--- config.mk ---
export PLATFORM = asap7
export DESIGN_NAME = delta_demodulator_flat
export DESIGN_NICKNAME = d
export VERILOG_FILES = /design/src/rtl/delta_pkg.sv /design/src/rtl/delta_demodulator_if.sv /design/src/rtl/delta_sat_acc.sv /design/src/rtl/delta_demodulator.sv /design/src/flat_wrapper.sv
export SDC_FILE = /design/constraint.sdc
export NUM_CORES = 1
export LEC_CHECK = 0
export ABC_AREA = 1
export BUFFER_PORTS_ARGS = -buffer_cell BUFx2_ASAP7_75t_R
export CORE_UTILIZATION = 30
export CORNER = WC
export CTS_CLUSTER_DIAMETER = 50
export CTS_CLUSTER_SIZE = 25
export DETAILED_ROUTE_END_ITERATION = 8
export GPL_ROUTABILITY_DRIVEN = 0
export GPL_TIMING_DRIVEN = 0
export PLACE_DENSITY_LB_ADDON = 0.3
export SYNTH_ARGS = -nofsm -noshare
export SYNTH_HDL_FRONTEND = slang
export SYNTH_HIERARCHICAL = 1
export SYNTH_MINIMUM_KEEP_SIZE = 0
export SYNTH_SLANG_ARGS = --single-unit
--- constraint.sdc ---
# times in ps, capacitances in fF
create_clock -name clk -period 1370 [get_ports clk]
set_input_delay 205.5 -clock clk [delete_from_list [all_inputs] [get_ports clk]]
set_output_delay 205.5 -clock clk [all_outputs]
set_load 5 [all_outputs]
--- src/rtl/delta_pkg.sv ---
`default_nettype none
// +------------------------------------------------------------------+
// | delta_pkg : spike encoding and default widths for the delta link |
// | rev 1.0                                                          |
// +------------------------------------------------------------------+
package delta_pkg;

   localparam int DEF_DATA_W = 4;
   localparam int DEF_STEP_W = 4;

   localparam logic [1:0] SPIKE_NONE = 2'b00;
   localparam logic [1:0] SPIKE_OFF  = 2'b01;
   localparam logic [1:0] SPIKE_ON   = 2'b10;
   localparam logic [1:0] SPIKE_BOTH = 2'b11;

endpackage
`default_nettype wire

--- src/rtl/delta_demodulator_if.sv ---
`default_nettype none
// +------------------------------------------------------------------+
// | delta_demodulator_if : spike/control inputs and recon outputs    |
// | rev 1.0                                                          |
// +------------------------------------------------------------------+
interface delta_demodulator_if
   import delta_pkg::*;
#(
   parameter int DATA_W = DEF_DATA_W,
   parameter int STEP_W = DEF_STEP_W,
   parameter int LEAK_W = 8
) ();

   logic [1:0]        spike_in;
   logic [STEP_W-1:0] step;
   logic              load;
   logic [DATA_W-1:0] load_value;
   logic [LEAK_W-1:0] leak_period;
   logic [DATA_W-1:0] recon;
   logic              recon_valid;
   logic              sat;
   logic              err;

   modport master (
      output spike_in, step, load, load_value, leak_period,
      input  recon, recon_valid, sat, err
   );

   modport slave (
      input  spike_in, step, load, load_value, leak_period,
      output recon, recon_valid, sat, err
   );

endinterface
`default_nettype wire

--- src/rtl/delta_sat_acc.sv ---
`default_nettype none
// +------------------------------------------------------------------+
// | delta_sat_acc : combinational saturating add/subtract of a step  |
// | rev 1.0                                                          |
// +------------------------------------------------------------------+
module delta_sat_acc
   import delta_pkg::*;
#(
   parameter int DATA_W = DEF_DATA_W,
   parameter int STEP_W = DEF_STEP_W
) (
   input  logic [DATA_W-1:0] recon,
   input  logic [STEP_W-1:0] step,
   input  logic              dir_up,
   output logic [DATA_W-1:0] next_val,
   output logic              clip
);

   // One guard bit above the wider operand keeps the overflow visible.
   localparam int SUM_W = ((DATA_W > STEP_W) ? DATA_W : STEP_W) + 1;
   localparam logic [SUM_W-1:0] MAX_VAL = {{(SUM_W-DATA_W){1'b0}}, {DATA_W{1'b1}}};

   logic [SUM_W-1:0] recon_x;
   logic [SUM_W-1:0] step_x;
   logic [SUM_W-1:0] sum;

   assign recon_x = SUM_W'(recon);
   assign step_x  = SUM_W'(step);
   assign sum     = recon_x + step_x;

   always_comb begin
      next_val = recon;
      clip     = 1'b0;
      if (dir_up) begin
         if (sum > MAX_VAL) begin
            next_val = {DATA_W{1'b1}};
            clip     = 1'b1;
         end else begin
            next_val = DATA_W'(sum);
         end
      end else begin
         if (step_x > recon_x) begin
            next_val = '0;
            clip     = 1'b1;
         end else begin
            next_val = DATA_W'(recon_x - step_x);
         end
      end
   end

endmodule
`default_nettype wire

--- src/rtl/delta_demodulator.sv ---
`default_nettype none
// +------------------------------------------------------------------+
// | delta_demodulator : rebuilds a sample from an on/off spike link  |
// | rev 1.0                                                          |
// +------------------------------------------------------------------+
module delta_demodulator
   import delta_pkg::*;
#(
   parameter int DATA_W      = DEF_DATA_W,
   parameter int STEP_W      = DEF_STEP_W,
   parameter int LEAK_W      = 8,
   parameter int LEAK_TARGET = 0
) (
   input logic                clk,
   input logic                rst_n,
   delta_demodulator_if.slave bus
);

   localparam logic [DATA_W-1:0] LEAK_TGT = DATA_W'(LEAK_TARGET);

   logic [1:0]        spike_q;
   logic [STEP_W-1:0] step_q;
   logic              load_q;
   logic [DATA_W-1:0] load_value_q;
   logic [LEAK_W-1:0] leak_period_q;

   logic [DATA_W-1:0] recon_q, recon_d;
   logic              recon_valid_q, recon_valid_d;
   logic              sat_q, sat_d;
   logic              err_q, err_d;
   logic [LEAK_W-1:0] leak_cnt_q, leak_cnt_d;

   logic              spike_accept;
   logic              dir_up;
   logic [DATA_W-1:0] acc_next;
   logic              acc_clip;

   assign spike_accept = (spike_q == SPIKE_ON) || (spike_q == SPIKE_OFF);
   assign dir_up       = (spike_q == SPIKE_ON);

   delta_sat_acc #(
      .DATA_W (DATA_W),
      .STEP_W (STEP_W)
   ) u_sat_acc (
      .recon    (recon_q),
      .step     (step_q),
      .dir_up   (dir_up),
      .next_val (acc_next),
      .clip     (acc_clip)
   );

   always_comb begin
      recon_d       = recon_q;
      recon_valid_d = 1'b0;
      sat_d         = sat_q;
      err_d         = err_q;
      leak_cnt_d    = leak_cnt_q;

      if (load_q) begin
         recon_d       = load_value_q;
         recon_valid_d = (load_value_q != recon_q);
         sat_d         = 1'b0;
         err_d         = 1'b0;
         leak_cnt_d    = '0;
      end else if (spike_accept) begin
         recon_d       = acc_next;
         recon_valid_d = (acc_next != recon_q);
         sat_d         = sat_q | acc_clip;
         leak_cnt_d    = '0;
      end else begin
         // A conflicting spike pair flags an error but does not restart the leak interval.
         if (spike_q == SPIKE_BOTH) begin
            err_d = 1'b1;
         end
         if (leak_period_q == '0) begin
            leak_cnt_d = '0;
         end else if (leak_cnt_q == leak_period_q - LEAK_W'(1)) begin
            leak_cnt_d = '0;
            if (recon_q > LEAK_TGT) begin
               recon_d       = recon_q - DATA_W'(1);
               recon_valid_d = 1'b1;
            end else if (recon_q < LEAK_TGT) begin
               recon_d       = recon_q + DATA_W'(1);
               recon_valid_d = 1'b1;
            end
         end else if (leak_cnt_q != {LEAK_W{1'b1}}) begin
            leak_cnt_d = leak_cnt_q + LEAK_W'(1);
         end
      end
   end

   always_ff @(posedge clk) begin
      if (!rst_n) begin
         spike_q       <= '0;
         step_q        <= '0;
         load_q        <= 1'b0;
         load_value_q  <= '0;
         leak_period_q <= '0;
         recon_q       <= '0;
         recon_valid_q <= 1'b0;
         sat_q         <= 1'b0;
         err_q         <= 1'b0;
         leak_cnt_q    <= '0;
      end else begin
         spike_q       <= bus.spike_in;
         step_q        <= bus.step;
         load_q        <= bus.load;
         load_value_q  <= bus.load_value;
         leak_period_q <= bus.leak_period;
         recon_q       <= recon_d;
         recon_valid_q <= recon_valid_d;
         sat_q         <= sat_d;
         err_q         <= err_d;
         leak_cnt_q    <= leak_cnt_d;
      end
   end

   assign bus.recon       = recon_q;
   assign bus.recon_valid = recon_valid_q;
   assign bus.sat         = sat_q;
   assign bus.err         = err_q;

endmodule
`default_nettype wire

--- src/flat_wrapper.sv ---
// flat-port wrapper written by rule: the top's interface ports become plain ports
module delta_demodulator_flat import delta_pkg::*;
#(
   parameter int DATA_W      = DEF_DATA_W,
   parameter int STEP_W      = DEF_STEP_W,
   parameter int LEAK_W      = 8,
   parameter int LEAK_TARGET = 0
)
  (clk, rst_n, bus_spike_in, bus_step, bus_load, bus_load_value, bus_leak_period, bus_recon, bus_recon_valid, bus_sat, bus_err);
  delta_demodulator_if #(.DATA_W(DATA_W), .STEP_W(STEP_W), .LEAK_W(LEAK_W)) bus_i ();
  input logic clk;
  input logic rst_n;
  input wire logic [$bits(bus_i.spike_in)-1:0] bus_spike_in;
  input wire logic [$bits(bus_i.step)-1:0] bus_step;
  input wire logic [$bits(bus_i.load)-1:0] bus_load;
  input wire logic [$bits(bus_i.load_value)-1:0] bus_load_value;
  input wire logic [$bits(bus_i.leak_period)-1:0] bus_leak_period;
  output wire logic [$bits(bus_i.recon)-1:0] bus_recon;
  output wire logic [$bits(bus_i.recon_valid)-1:0] bus_recon_valid;
  output wire logic [$bits(bus_i.sat)-1:0] bus_sat;
  output wire logic [$bits(bus_i.err)-1:0] bus_err;
  assign bus_i.spike_in = bus_spike_in;
  assign bus_i.step = bus_step;
  assign bus_i.load = bus_load;
  assign bus_i.load_value = bus_load_value;
  assign bus_i.leak_period = bus_leak_period;
  assign bus_recon = bus_i.recon;
  assign bus_recon_valid = bus_i.recon_valid;
  assign bus_sat = bus_i.sat;
  assign bus_err = bus_i.err;
  delta_demodulator #(.DATA_W(DATA_W), .STEP_W(STEP_W), .LEAK_W(LEAK_W), .LEAK_TARGET(LEAK_TARGET)) u_core (.clk(clk), .rst_n(rst_n), .bus(bus_i));
endmodule
==> flow_summary_export.csv, run 1 <==
group,metric,value,unit
floorplan,die_x,12.5,um
sta,relSlewSlack,56.9,%
cells_and_area,design_area,38.7,sq um
critical_path,worst_path_largest_cell_delay,109,ps
placement,port_buffers,26,
floorplan,core,107,sq um
floorplan,floorplan.initialDensity,30.9,%
cells_and_area,nets,329,
synthesis,synth_cell_types,34,
placement,place_area,37.4,sq um
pwr,power_frac_clock,33.0,%
pwr,leakage,422,nW
clock_tree,clock_tree.root_cell,"BUFx2",
pwr,p_sw_share,30.9,%
global_route,grt_max_degree,13,
synthesis,synth_nets,296,
clock_tree,htree_levels,2,
sta,hold_viol,0,
sta,period_share,42.1,%
detailed_routing,drtAntennaViolNets,0,
clock_tree,cts_tree,"done",
critical_path,worstPathRequired,1453,ps
detailed_routing,dr.pass1.iters,2,
global_route,grt_pass1_vias,1993,
detailed_routing,drc,0,
sta,grt_setup_unrepaired,"no",
cells_and_area,layout-drive-gt1-share,37.0,%
clock_tree,postCtsSetupBuffers,0,
cells_and_area,layout_commonest_cell,"INVx1",
critical_path,path_delay_family,"compound AO/OA/AOI/OAI gates",
sta,skew,7.57,ps
job,max_cap_viol_count,0,
synthesis,syn_inst,271,
critical_path,cp.arrival,659,ps
critical_path,critPathMaxFanout,9,
floorplan,die_area,157,sq um
clock_tree,hold_buffers,0,
clock_tree,clk_pin_slew_worst_paths,57,ps
sta,fin_tns_setup,0,ps
synthesis,yosysSeqAreaShare,29.8,%
global_route,grt_usage,4.26,%
detailed_routing,drt_iter0_drc,28,
global_route,grt_pass1_wl,856,um
clock_tree,ctsResizeCount,0,
critical_path,path_cells,"INVx2 -> NAND2x1 -> FAx1 -> OAI22x1 -> OAI21x1 -> AOI21x1 -> NOR2x1 -> INVx1 -> AO22x1 -> AO21x1 -> OR5x1 -> AND3x2",
clock_tree,cts_sinks,34,
global_route,overflow,0,
sta,fin_crit,576,ps
synthesis,mappedNetlistArea,33.3,sq um
outcome,status,"finished, final reports clean",
pwr,p_seq_share,36.2,%
placement,hpwl,405,um
cells_and_area,most-common-layout-cells,"INVx1, BUFx2, DFFHQNx1",
critical_path,crit_type,"flip-flop to flip-flop",
detailed_routing,routed_via_density,5.34,
cells_and_area,diodes,0,
sta,setup_violations,0,
detailed_routing,routed_wirelength,481,um
synthesis,postSynthAreaPerCell,0.123,sq um
pwr,combPwrFrac,30.8,%
clock_tree,clock_latency,80,ps
critical_path,crit_slowest_cell,"DFFHQNx1",
critical_path,crit_path_end_kind,"flip-flop",
synthesis,yosysWarnings,34,
detailed_routing,dr_total_vias,2033,
floorplan,pin_count,28,
clock_tree,numCtsBuffers,5,
synthesis,ys_ff_latch,34,
pwr,power.total,0.0707,mW
clock_tree,clockBufferDepth,2,
floorplan,fp.dieH,12.5,um
sta,drv_slew,0,
sta,fin_hold_ws,100,ps
pwr,power.switching,0.0219,mW
pwr,powerDensity,1830,nW/um^2
hold_path,hold_class,"flip-flop to flip-flop",
pwr,ir_drop,0.697,mV
floorplan,rows,38,
pwr,internal_power,0.0485,mW
sta,tightest_slew,138,ps
critical_path,startpoint_type,"flip-flop",
cells_and_area,areaGrowthSynthToFinish,16.3,%
sta,fmax,1740,MHz
critical_path,critPathBufInv,2,
detailed_routing,wl_per_cell,1.26,um
[through the flow]
stage	utilization, %	setup slack, ps	instances
5_1_grt	36.0	764	381
4_1_cts	36.0	786	381
2_1_floorplan	-	805	271
3_5_place_dp	34.8	793	373
6_report	36.0	794	381
3_3_place_gp	34.8	798	373
[power groups by stage]
stage	logic (mW)	registers, mW	clock network (mW)
6_report	0.0218	0.0256	0.0233
3_3_place_gp	0.0218	0.0266	0
5_1_grt	0.0230	0.0257	0.0245
4_1_cts	0.0220	0.0256	0.0238
3_5_place_dp	0.0220	0.0265	0
2_1_floorplan	0.0193	0.0264	0
[cells in the mapped netlist]
cell type / n / area (sq um)
DFFHQNx1: 34 / 9.91
OA211x2: 1 / 0.117
OR5x1: 1 / 0.117
BUFx3: 4 / 0.350
AND3x1: 5 / 0.437
INVx1: 42 / 1.84
AND2x2: 30 / 2.62
NAND2x2: 7 / 1.02
OR3x1: 5 / 0.437
OAI22x1: 3 / 0.437
INVx5: 1 / 0.102
AO22x1: 5 / 0.656
BUFx6f: 3 / 0.437
XOR2x1: 2 / 0.350
OA21x2: 4 / 0.408
NAND3x2: 1 / 0.292
NAND2x1: 18 / 1.57
NOR2x1: 24 / 2.10
AND4x1: 1 / 0.102
AO21x1: 12 / 1.05
OAI21x1: 16 / 1.87
AOI211x1: 1 / 0.175
XNOR2x2: 2 / 0.321
INVx3: 2 / 0.146
INVx2: 4 / 0.233
NOR3x1: 3 / 0.481
NAND3x1: 4 / 0.642
AOI21x1: 11 / 1.28
AOI22x1: 1 / 0.146
BUFx2: 3 / 0.219
NOR2x2: 7 / 1.02
AND3x2: 1 / 0.102
FAx1: 4 / 0.816
XOR2x2: 9 / 1.44
[cell type report]
type / instances / area (sq um)
inverter: 49 / 2.32
timing repair buffer: 26 / 1.90
clock inverter: 1 / 0.0729
fill: 559 / 68.8
sequential: 34 / 9.91
buffer: 10 / 1.01
tap: 76 / 2.22
clock buffer: 7 / 1.24
multi-input combinational: 178 / 20.0
[path summary, 6_finish.rpt]
path / from / to / slack [ps] / depth (start not counted)
worst min-delay path: u_core/bus.err$_SDFFE_PP0P_ / u_core/bus.err$_SDFFE_PP0P_ / 100 / 2
worst max register to register: u_core/bus.recon[0]$_SDFFE_PN0P_ / u_core/bus.recon_valid$_SDFF_PN0_ / 794 / 12
worst max-delay path: u_core/bus.recon[0]$_SDFFE_PN0P_ / u_core/bus.recon_valid$_SDFF_PN0_ / 794 / 12
worst min register to register: u_core/bus.err$_SDFFE_PP0P_ / u_core/bus.err$_SDFFE_PP0P_ / 100 / 2
[state kept, by name (all words and copies together) (netlist names)]
signal / count
u_core/load_value_q: 4
u_core/bus.sat: 1
u_core/bus.recon: 4
u_core/leak_period_q: 8
u_core/step_q: 4
u_core/bus.err: 1
u_core/load_q: 1
u_core/spike_q: 2
u_core/leak_cnt_q: 8
u_core/bus.recon_valid: 1
[logic make-up (layout without fill, tap and decap cells)]
logic type | after synthesis | in the layout | synth area share [%]
buffers and inverters | 59 | 93 | 10.0
DFF | 34 | 34 | 29.8
AOI/OAI and AO/OA | 54 | 54 | 18.5
adders and majority gates | 4 | 4 | 2.46
xor gates and xnor gates | 13 | 13 | 6.36
and+or+nand+nor | 107 | 107 | 32.9
[metal layers]
| layer | wire (um) | vias up | global-route usage, % |
|---|---|---|---|
| M3 | 212 | 58 | 7.60 |
| M1 | - | 896 | - |
| M4 | 29 | 21 | 1.69 |
| M6 | 0 | 0 | 0 |
| M2 | 218 | 1058 | 9.86 |
| M5 | 21 | 0 | 1.91 |
| M7 | 0 | - | 0 |
[worst reg2reg max path: stages (launching register included)]
cell and delay (ps):
DFFHQNx1 109, INVx2 50, NAND2x1 29, FAx1 75, OAI22x1 39, OAI21x1 47
AOI21x1 26, NOR2x1 17, INVx1 21, AO22x1 42, AO21x1 33, OR5x1 60
AND3x2 30
Note: power is estimated with default switching activity, not from simulation.
==> run 2: changes to the inputs <==
==> constraint.sdc (replaced) <==
# times in ps, capacitances in fF
create_clock -name clk -period 560 [get_ports clk]
set_input_delay 84 -clock clk [delete_from_list [all_inputs] [get_ports clk]]
set_output_delay 84 -clock clk [all_outputs]
set_load 5 [all_outputs]
==> run 2 against run 1 <==
Worst setup slack worse by 780 ps. Via count up 0.69%. Sequential power is 140% higher. First-iteration DRC count shrank 3.6%. Cell area increased by 0.19%. Total power rose by 120%. Sequential cell count did not move. Non-clock buffer count is 8 higher. Clock power grew 52%. Die area stayed put. Global-route usage is 0.068 points higher. Utilization up 0.068 points. Critical path type unchanged. Critical endpoint unchanged. Largest cell class unchanged. Largest power group unchanged. Highest routed layer unchanged.
==> flow_summary_export.csv, run 2 (synthesis gave the netlist of run 1 again) <==
group,metric,value,unit
placement,hpwl,413,um
outcome,status,"finished, final reports clean",
clock_tree,htree_levels,2,
critical_path,critPathMaxFanout,9,
pwr,combPwrFrac,36.1,%
cells_and_area,nets,337,
detailed_routing,wl_per_cell,1.29,um
floorplan,core,107,sq um
pwr,p_seq_share,40.8,%
clock_tree,ctsResizeCount,0,
sta,fin_crit,543,ps
sta,skew,7.30,ps
critical_path,crit_path_end_kind,"flip-flop",
detailed_routing,m2_length,222,um
floorplan,floorplan.initialDensity,30.9,%
cells_and_area,areaGrowthSynthToFinish,16.5,%
cells_and_area,layout-drive-gt1-share,38.7,%
clock_tree,clock_tree.root_cell,"BUFx2",
pwr,power.switching,0.0516,mW
critical_path,crit_type,"flip-flop to flip-flop",
detailed_routing,dr.pass1.iters,2,
cells_and_area,most-common-layout-cells,"BUFx2, INVx1, DFFHQNx1",
floorplan,pin_count,28,
detailed_routing,wl_m3,223,um
pwr,leakage,421,nW
pwr,internal_power,0.101,mW
critical_path,cp-startpoint,"u_core/bus.recon[0]$_SDFFE_PN0P_",
clock_tree,cts_sinks,34,
detailed_routing,dr_total_vias,2047,
clock_tree,hold_buffers,0,
cells_and_area,nFillCells,542,
pwr,ir_drop,0.883,mV
sta,hold_viol,0,
critical_path,worstPathRequired,640,ps
pwr,power.total,0.153,mW
sta,fmax,1840,MHz
detailed_routing,m4WireLength,33,um
clock_tree,clockBufferDepth,2,
clock_tree,clk_pin_slew_worst_paths,52,ps
critical_path,endpoint,"u_core/bus.recon_valid$_SDFF_PN0_",
global_route,grt_pass1_wl,866,um
critical_path,cp.arrival,623,ps
critical_path,r2r-start,"u_core/bus.recon[0]$_SDFFE_PN0P_",
detailed_routing,drt_iter0_drc,27,
sta,grt_setup_unrepaired,"no",
floorplan,rows,38,
cells_and_area,design_area,38.8,sq um
sta,drv_slew,0,
pwr,powerDensity,3950,nW/um^2
clock_tree,numCtsBuffers,5,
cells_and_area,diodes,0,
sta,relSlewSlack,63.2,%
detailed_routing,drtAntennaViolNets,0,
detailed_routing,routed_via_density,5.26,
critical_path,worst-r2r-setup-slack,17,ps
hold_path,hold_class,"input port to flip-flop",
sta,setup_violations,0,
placement,place_area,37.4,sq um
sta,period_share,96.9,%
cells_and_area,biggestRegsByFlops,"u_core/leak_cnt_q x8, u_core/leak_period_q x8",
pwr,p_sw_share,33.7,%
job,max_cap_viol_count,0,
placement,port_buffers,26,
sta,tightest_slew,118,ps
critical_path,reg2regPathDepth,13,
floorplan,die_area,157,sq um
pwr,power_frac_clock,23.2,%
floorplan,fp.dieH,12.5,um
global_route,grt_max_degree,11,
detailed_routing,routed_wirelength,500,um
clock_tree,clock_latency,79,ps
detailed_routing,drc,0,
critical_path,reg2reg_to,"u_core/bus.recon_valid$_SDFF_PN0_",
global_route,grt_pass1_vias,2027,
clock_tree,cts_tree,"done",
critical_path,startpoint_type,"flip-flop",
floorplan,die_x,12.5,um
global_route,overflow,0,
global_route,grt_usage,4.33,%
==> run 2: repair_timing <==
action,CTS,global route
gates cloned,0,0
pin swaps,1,0
setup buffers,2,6
setup endpoints to repair,2,1
==> run 2: final cells by class <==
class | count | area (sq um) | share of cell area, %
multi-input cells | 178 | 20.0 | 51.7
inverters | 49 | 2.35 | 6.06
clock buffers | 8 | 0.758 | 1.96
plain buffers | 10 | 1.01 | 2.60
well taps | 76 | 2.22 | 5.72
repair buffers | 34 | 2.49 | 6.43
flip-flops and latches | 34 | 9.91 | 25.6
==> run 2: worst min-delay path by stage <==
stage / startpoint / end / slack, ps / cells past startpoint
floorplan: bus_leak_period[0] / u_core/leak_period_q[0]$_SDFF_PN0_ / 94 / 1
global placement: u_core/bus.err$_SDFFE_PP0P_ / u_core/bus.err$_SDFFE_PP0P_ / 101 / 2
detailed placement: u_core/bus.err$_SDFFE_PP0P_ / u_core/bus.err$_SDFFE_PP0P_ / 102 / 2
CTS: rst_n / u_core/bus.recon[2]$_SDFFE_PN0P_ / 21 / 3
global route: rst_n / u_core/bus.recon[1]$_SDFFE_PN0P_ / 17 / 3
finish: rst_n / u_core/bus.recon[2]$_SDFFE_PN0P_ / 25 / 3
==> run 2: power groups by stage <==
stage / Clock [mW] / Sequential (mW) / Combinational [mW]
global route: 0.0385 / 0.0626 / 0.0582
global placement: 0 / 0.0649 / 0.0531
floorplan: 0 / 0.0646 / 0.0468
detailed placement: 0 / 0.0649 / 0.0535
finish: 0.0355 / 0.0624 / 0.0552
CTS: 0.0367 / 0.0625 / 0.0541
==> run 2: critical path: stages, from the launching register on <==
cell	delay, ps
DFFHQNx1	99
INVx3	33
NAND2x1	26
FAx1	38
BUFx3	45
OAI22x1	21
OAI21x1	49
AOI21x1	27
NOR2x1	17
INVx1	22
AO22x1	42
AO21x1	34
OR5x1	60
AND3x2	30
==> run 2: stage by stage <==
step                utilization [%]  std cells  setup slack (ps)  TNS, ps  hold WS [ps]
floorplan                         -        271              7.87        0          93.6
global placement               34.8        373             -6.32    -6.32           101
detailed placement             34.8        373             -18.5    -18.5           102
CTS                            35.6        383             0.101        0          20.8
global route                   36.1        389             0.942        0          16.9
finish                         36.1        389              17.2        0          25.1
==> run 2: layer usage <==
metal	track usage, %	share of wire [%]	vias up
M7	0	0	-
M6	0	0	0
M5	1.78	4.0	0
M4	1.64	6.6	22
M3	7.92	45	59
M2	9.99	44	1053
M1	-	-	913
==> run 3: changes to the inputs <==
--- a/config.mk
+++ b/config.mk
@@ -5,7 +5,6 @@
 export SDC_FILE = /design/constraint.sdc
 export NUM_CORES = 1
 export LEC_CHECK = 0
-export ABC_AREA = 1
 export BUFFER_PORTS_ARGS = -buffer_cell BUFx2_ASAP7_75t_R
 export CORE_UTILIZATION = 30
 export CORNER = WC
@@ -17,6 +16,4 @@
 export PLACE_DENSITY_LB_ADDON = 0.3
 export SYNTH_ARGS = -nofsm -noshare
 export SYNTH_HDL_FRONTEND = slang
-export SYNTH_HIERARCHICAL = 1
-export SYNTH_MINIMUM_KEEP_SIZE = 0
 export SYNTH_SLANG_ARGS = --single-unit
==> run 3 against run 2 <==
The flow now finishes with violations (negative setup slack). Combinational power shrank 3%. Sequential share of layout area grew 2.8 points. Wire length up 3.8%. Cell count decreased by 15%. Global-route usage up 0.34 points. Clock skew fell by 0.39 ps. Cell area is 9.7% lower. Critical path type unchanged. Critical endpoint is now u_core.bus.recon[2]$_SDFFE_PN0P_. Largest power group unchanged.
==> flow_summary_export.csv, run 3 <==
group,metric,value,unit
hold_path,min_to,"u_core.step_q[2]$_SDFF_PN0_",
synthesis,ys_ff_latch,34,
detailed_routing,m4WireLength,28,um
pwr,power.switching,0.0453,mW
hold_path,min_from,"bus_step[2]",
detailed_routing,wl_m3,262,um
sta,grt_setup_unrepaired,"yes",
detailed_routing,wl_per_cell,1.57,um
clock_tree,clock_tree.root_cell,"BUFx2",
detailed_routing,routed_wirelength,519,um
floorplan,floorplan.initialDensity,30.8,%
floorplan,die_area,142,sq um
clock_tree,cts_sinks,34,
detailed_routing,drtAntennaViolNets,0,
hold_path,hold_class,"input port to flip-flop",
outcome,violations,"negative setup slack",
detailed_routing,drt_iter0_drc,27,
cells_and_area,design_area,35.0,sq um
synthesis,synth_top_area_share,33.5,%
pwr,powerDensity,4340,nW/um^2
sta,period_share,101,%
detailed_routing,m2_length,207,um
placement,dp_slack,-82.9,ps
pwr,p_seq_share,41.2,%
detailed_routing,dr.pass1.iters,2,
pwr,power_frac_clock,23.7,%
synthesis,synth_nets,243,
clock_tree,clockBufferDepth,2,
synthesis,dominantRegCellSynth,"DFFHQNx1",
critical_path,critPathMaxFanout,2,
pwr,combPwrFrac,35.2,%
sta,relSlewSlack,64.7,%
cells_and_area,areaGrowthSynthToFinish,18.1,%
pwr,ir_drop,0.984,mV
cells_and_area,layout-drive-gt1-share,53.3,%
clock_tree,cts_tree,"done",
cells_and_area,biggestRegsByFlops,"u_core.leak_cnt_q x8, u_core.leak_period_q x8",
synthesis,yosysSeqAreaShare,33.5,%
sta,tightest_slew,113,ps
global_route,overflow,0,
synthesis,synth_cell_types,37,
detailed_routing,drc,0,
synthesis,syn_inst,218,
cells_and_area,nets,283,
synthesis,mappedNetlistArea,29.6,sq um
pwr,internal_power,0.106,mW
clock_tree,numCtsBuffers,5,
sta,drv_slew,0,
placement,place_area,33.7,sq um
job,max_cap_viol_count,0,
sta,fmax,1770,MHz
synthesis,synthTopCellsByArea,"DFFHQNx1, AND2x2, XOR2x2, XNOR2x2, AND3x1",
hold_path,min_path_cells,2,
clock_tree,clk_pin_slew_worst_paths,52,ps
global_route,grt_pass1_wl,840,um
critical_path,reg2regPathDepth,12,
critical_path,startpoint_type,"flip-flop",
detailed_routing,dr_total_vias,1897,
synthesis,synth.most_common_cell,"DFFHQNx1",
critical_path,r2r-start,"u_core.step_q[0]$_SDFF_PN0_",
pwr,leakage,398,nW
sta,setup_violations,2,
floorplan,pin_count,28,
floorplan,die_x,11.9,um
global_route,grt_usage,4.67,%
critical_path,reg2reg_to,"u_core.bus.recon[2]$_SDFFE_PN0P_",
floorplan,fp.dieH,11.9,um
floorplan,rows,36,
outcome,status,"finished with violations",
critical_path,worst-r2r-setup-slack,-5,ps
detailed_routing,routed_via_density,5.73,
critical_path,worstPathRequired,621,ps
placement,port_buffers,27,
synthesis,postSynthAreaPerCell,0.136,sq um
synthesis,yosysWarnings,1,
sta,hold_viol,0,
clock_tree,htree_levels,2,
pwr,p_sw_share,29.9,%
cells_and_area,diodes,0,
cells_and_area,most-common-layout-cells,"BUFx2, DFFHQNx1, AND2x2",
floorplan,core,96.1,sq um
synthesis,async_flop_share,0,%
sta,setup_slack,-5.39,ps
synthesis,yosys.area.top_type,"DFFHQNx1",
clock_tree,clock_latency,77,ps
global_route,grt_max_degree,11,
synthesis,ys_top_cells_by_count,"DFFHQNx1, AND2x2, INVx1",
sta,skew,6.90,ps
global_route,grt_pass1_vias,1871,
critical_path,crit_path_end_kind,"flip-flop",
cells_and_area,layout_commonest_cell,"BUFx2",
sta,fin_crit,565,ps
critical_path,crit_type,"flip-flop to flip-flop",
placement,hpwl,411,um
critical_path,cp.arrival,627,ps
## run 3: cell types whose count changed in the layout (fill, tap and decap cells not counted), sizes merged, moves of 4 or more
cell / previous run / this run
INV: 49 / 24
NOR2: 31 / 7
OAI21: 16 / 1
NAND2: 25 / 11
AOI21: 11 / 2
OA211: 1 / 9
XNOR2: 2 / 9
AND3: 6 / 12
AO221: 0 / 5
NAND3: 5 / 1
OA222: 0 / 4
OR2: 0 / 4
## run 3: kinds of logic after synthesis
group,count (synthesis),share of synthesized area (%)
xor+xnor,22,12.0
compound gates,41,17.3
buf+inv,38,8.71
simple gates,77,25.0
fa+ha+maj,6,3.64
flops,34,33.5
## run 3: worst max path at each step
stage / slack [ps] / endpoint / cells after the start / from
after floorplan: -52 / u_core.bus.recon[2]$_SDFFE_PN0P_ / 13 / u_core.step_q[0]$_SDFF_PN0_
after CTS: -19 / u_core.bus.recon[2]$_SDFFE_PN0P_ / 12 / u_core.step_q[0]$_SDFF_PN0_
final: -5 / u_core.bus.recon[2]$_SDFFE_PN0P_ / 12 / u_core.step_q[0]$_SDFF_PN0_
after global placement: -85 / u_core.bus.recon[2]$_SDFFE_PN0P_ / 13 / u_core.step_q[0]$_SDFF_PN0_
after detailed placement: -83 / u_core.bus.recon[2]$_SDFFE_PN0P_ / 13 / u_core.step_q[0]$_SDFF_PN0_
after global routing: -29 / u_core.bus.recon[2]$_SDFFE_PN0P_ / 12 / u_core.step_q[0]$_SDFF_PN0_
## run 3: layer usage
metal  up-vias  GRT usage (%)  share of wire [%]
M1         805              -                  -
M6           0              0                  0
M7           -              0                  0
M4          20           1.93                5.4
M3          54           9.74                 50
M5           0           1.46                4.0
M2        1018           9.63                 40
## run 3: metrics by stage
stage | setup TNS (ps) | power (mW) | instances | utilization (%) | hold slack (ps)
global placement | -168 | 0.118 | 317 | 35.1 | 111
floorplan | -76.0 | 0.110 | 218 | - | 87.9
finish | -8.03 | 0.152 | 331 | 36.4 | 27.3
detailed placement | -162 | 0.118 | 317 | 35.1 | 109
global route | -83.7 | 0.157 | 331 | 36.4 | 20.1
CTS | -43.3 | 0.153 | 330 | 36.4 | 25.5
## run 3: what timing repair did
action                                 4_1_cts  5_1_grt
setup buffers                                6        2
resized for setup                            3        0
endpoints found under the hold margin        0        0
hold buffers                                 0        0
pin swaps                                   10        5
setup endpoints to repair                    3        5
## run 3: area by class of cell
class | count | area, sq um
flip-flops and latches | 34 | 9.91
repair buffers | 35 | 2.68
plain buffers | 12 | 1.22
multi-input cells | 146 | 17.2
fillers | 489 | 61.1
inverters | 24 | 1.09
clock buffers | 8 | 0.758
well taps | 72 | 2.10
## run 3: power by group through the flow
stage                     logic (mW)  clock network (mW)  registers, mW
after global placement        0.0528                   0         0.0649
after floorplan               0.0456                   0         0.0645
after CTS                     0.0539              0.0367         0.0625
after global routing          0.0557              0.0386         0.0628
final                         0.0534              0.0359         0.0625
after detailed placement      0.0529                   0         0.0649
## run 3: critical path, stage by stage (launching register included)
cell and delay [ps]:
DFFHQNx1 89, INVx1 23, AND2x4 33, FAx1 29, INVx1 34, FAx1 72
INVx1 22, AO221x1 48, AO21x1 34, OA211x2 56, OA222x2 52, NAND2x1 18
OA211x2 39
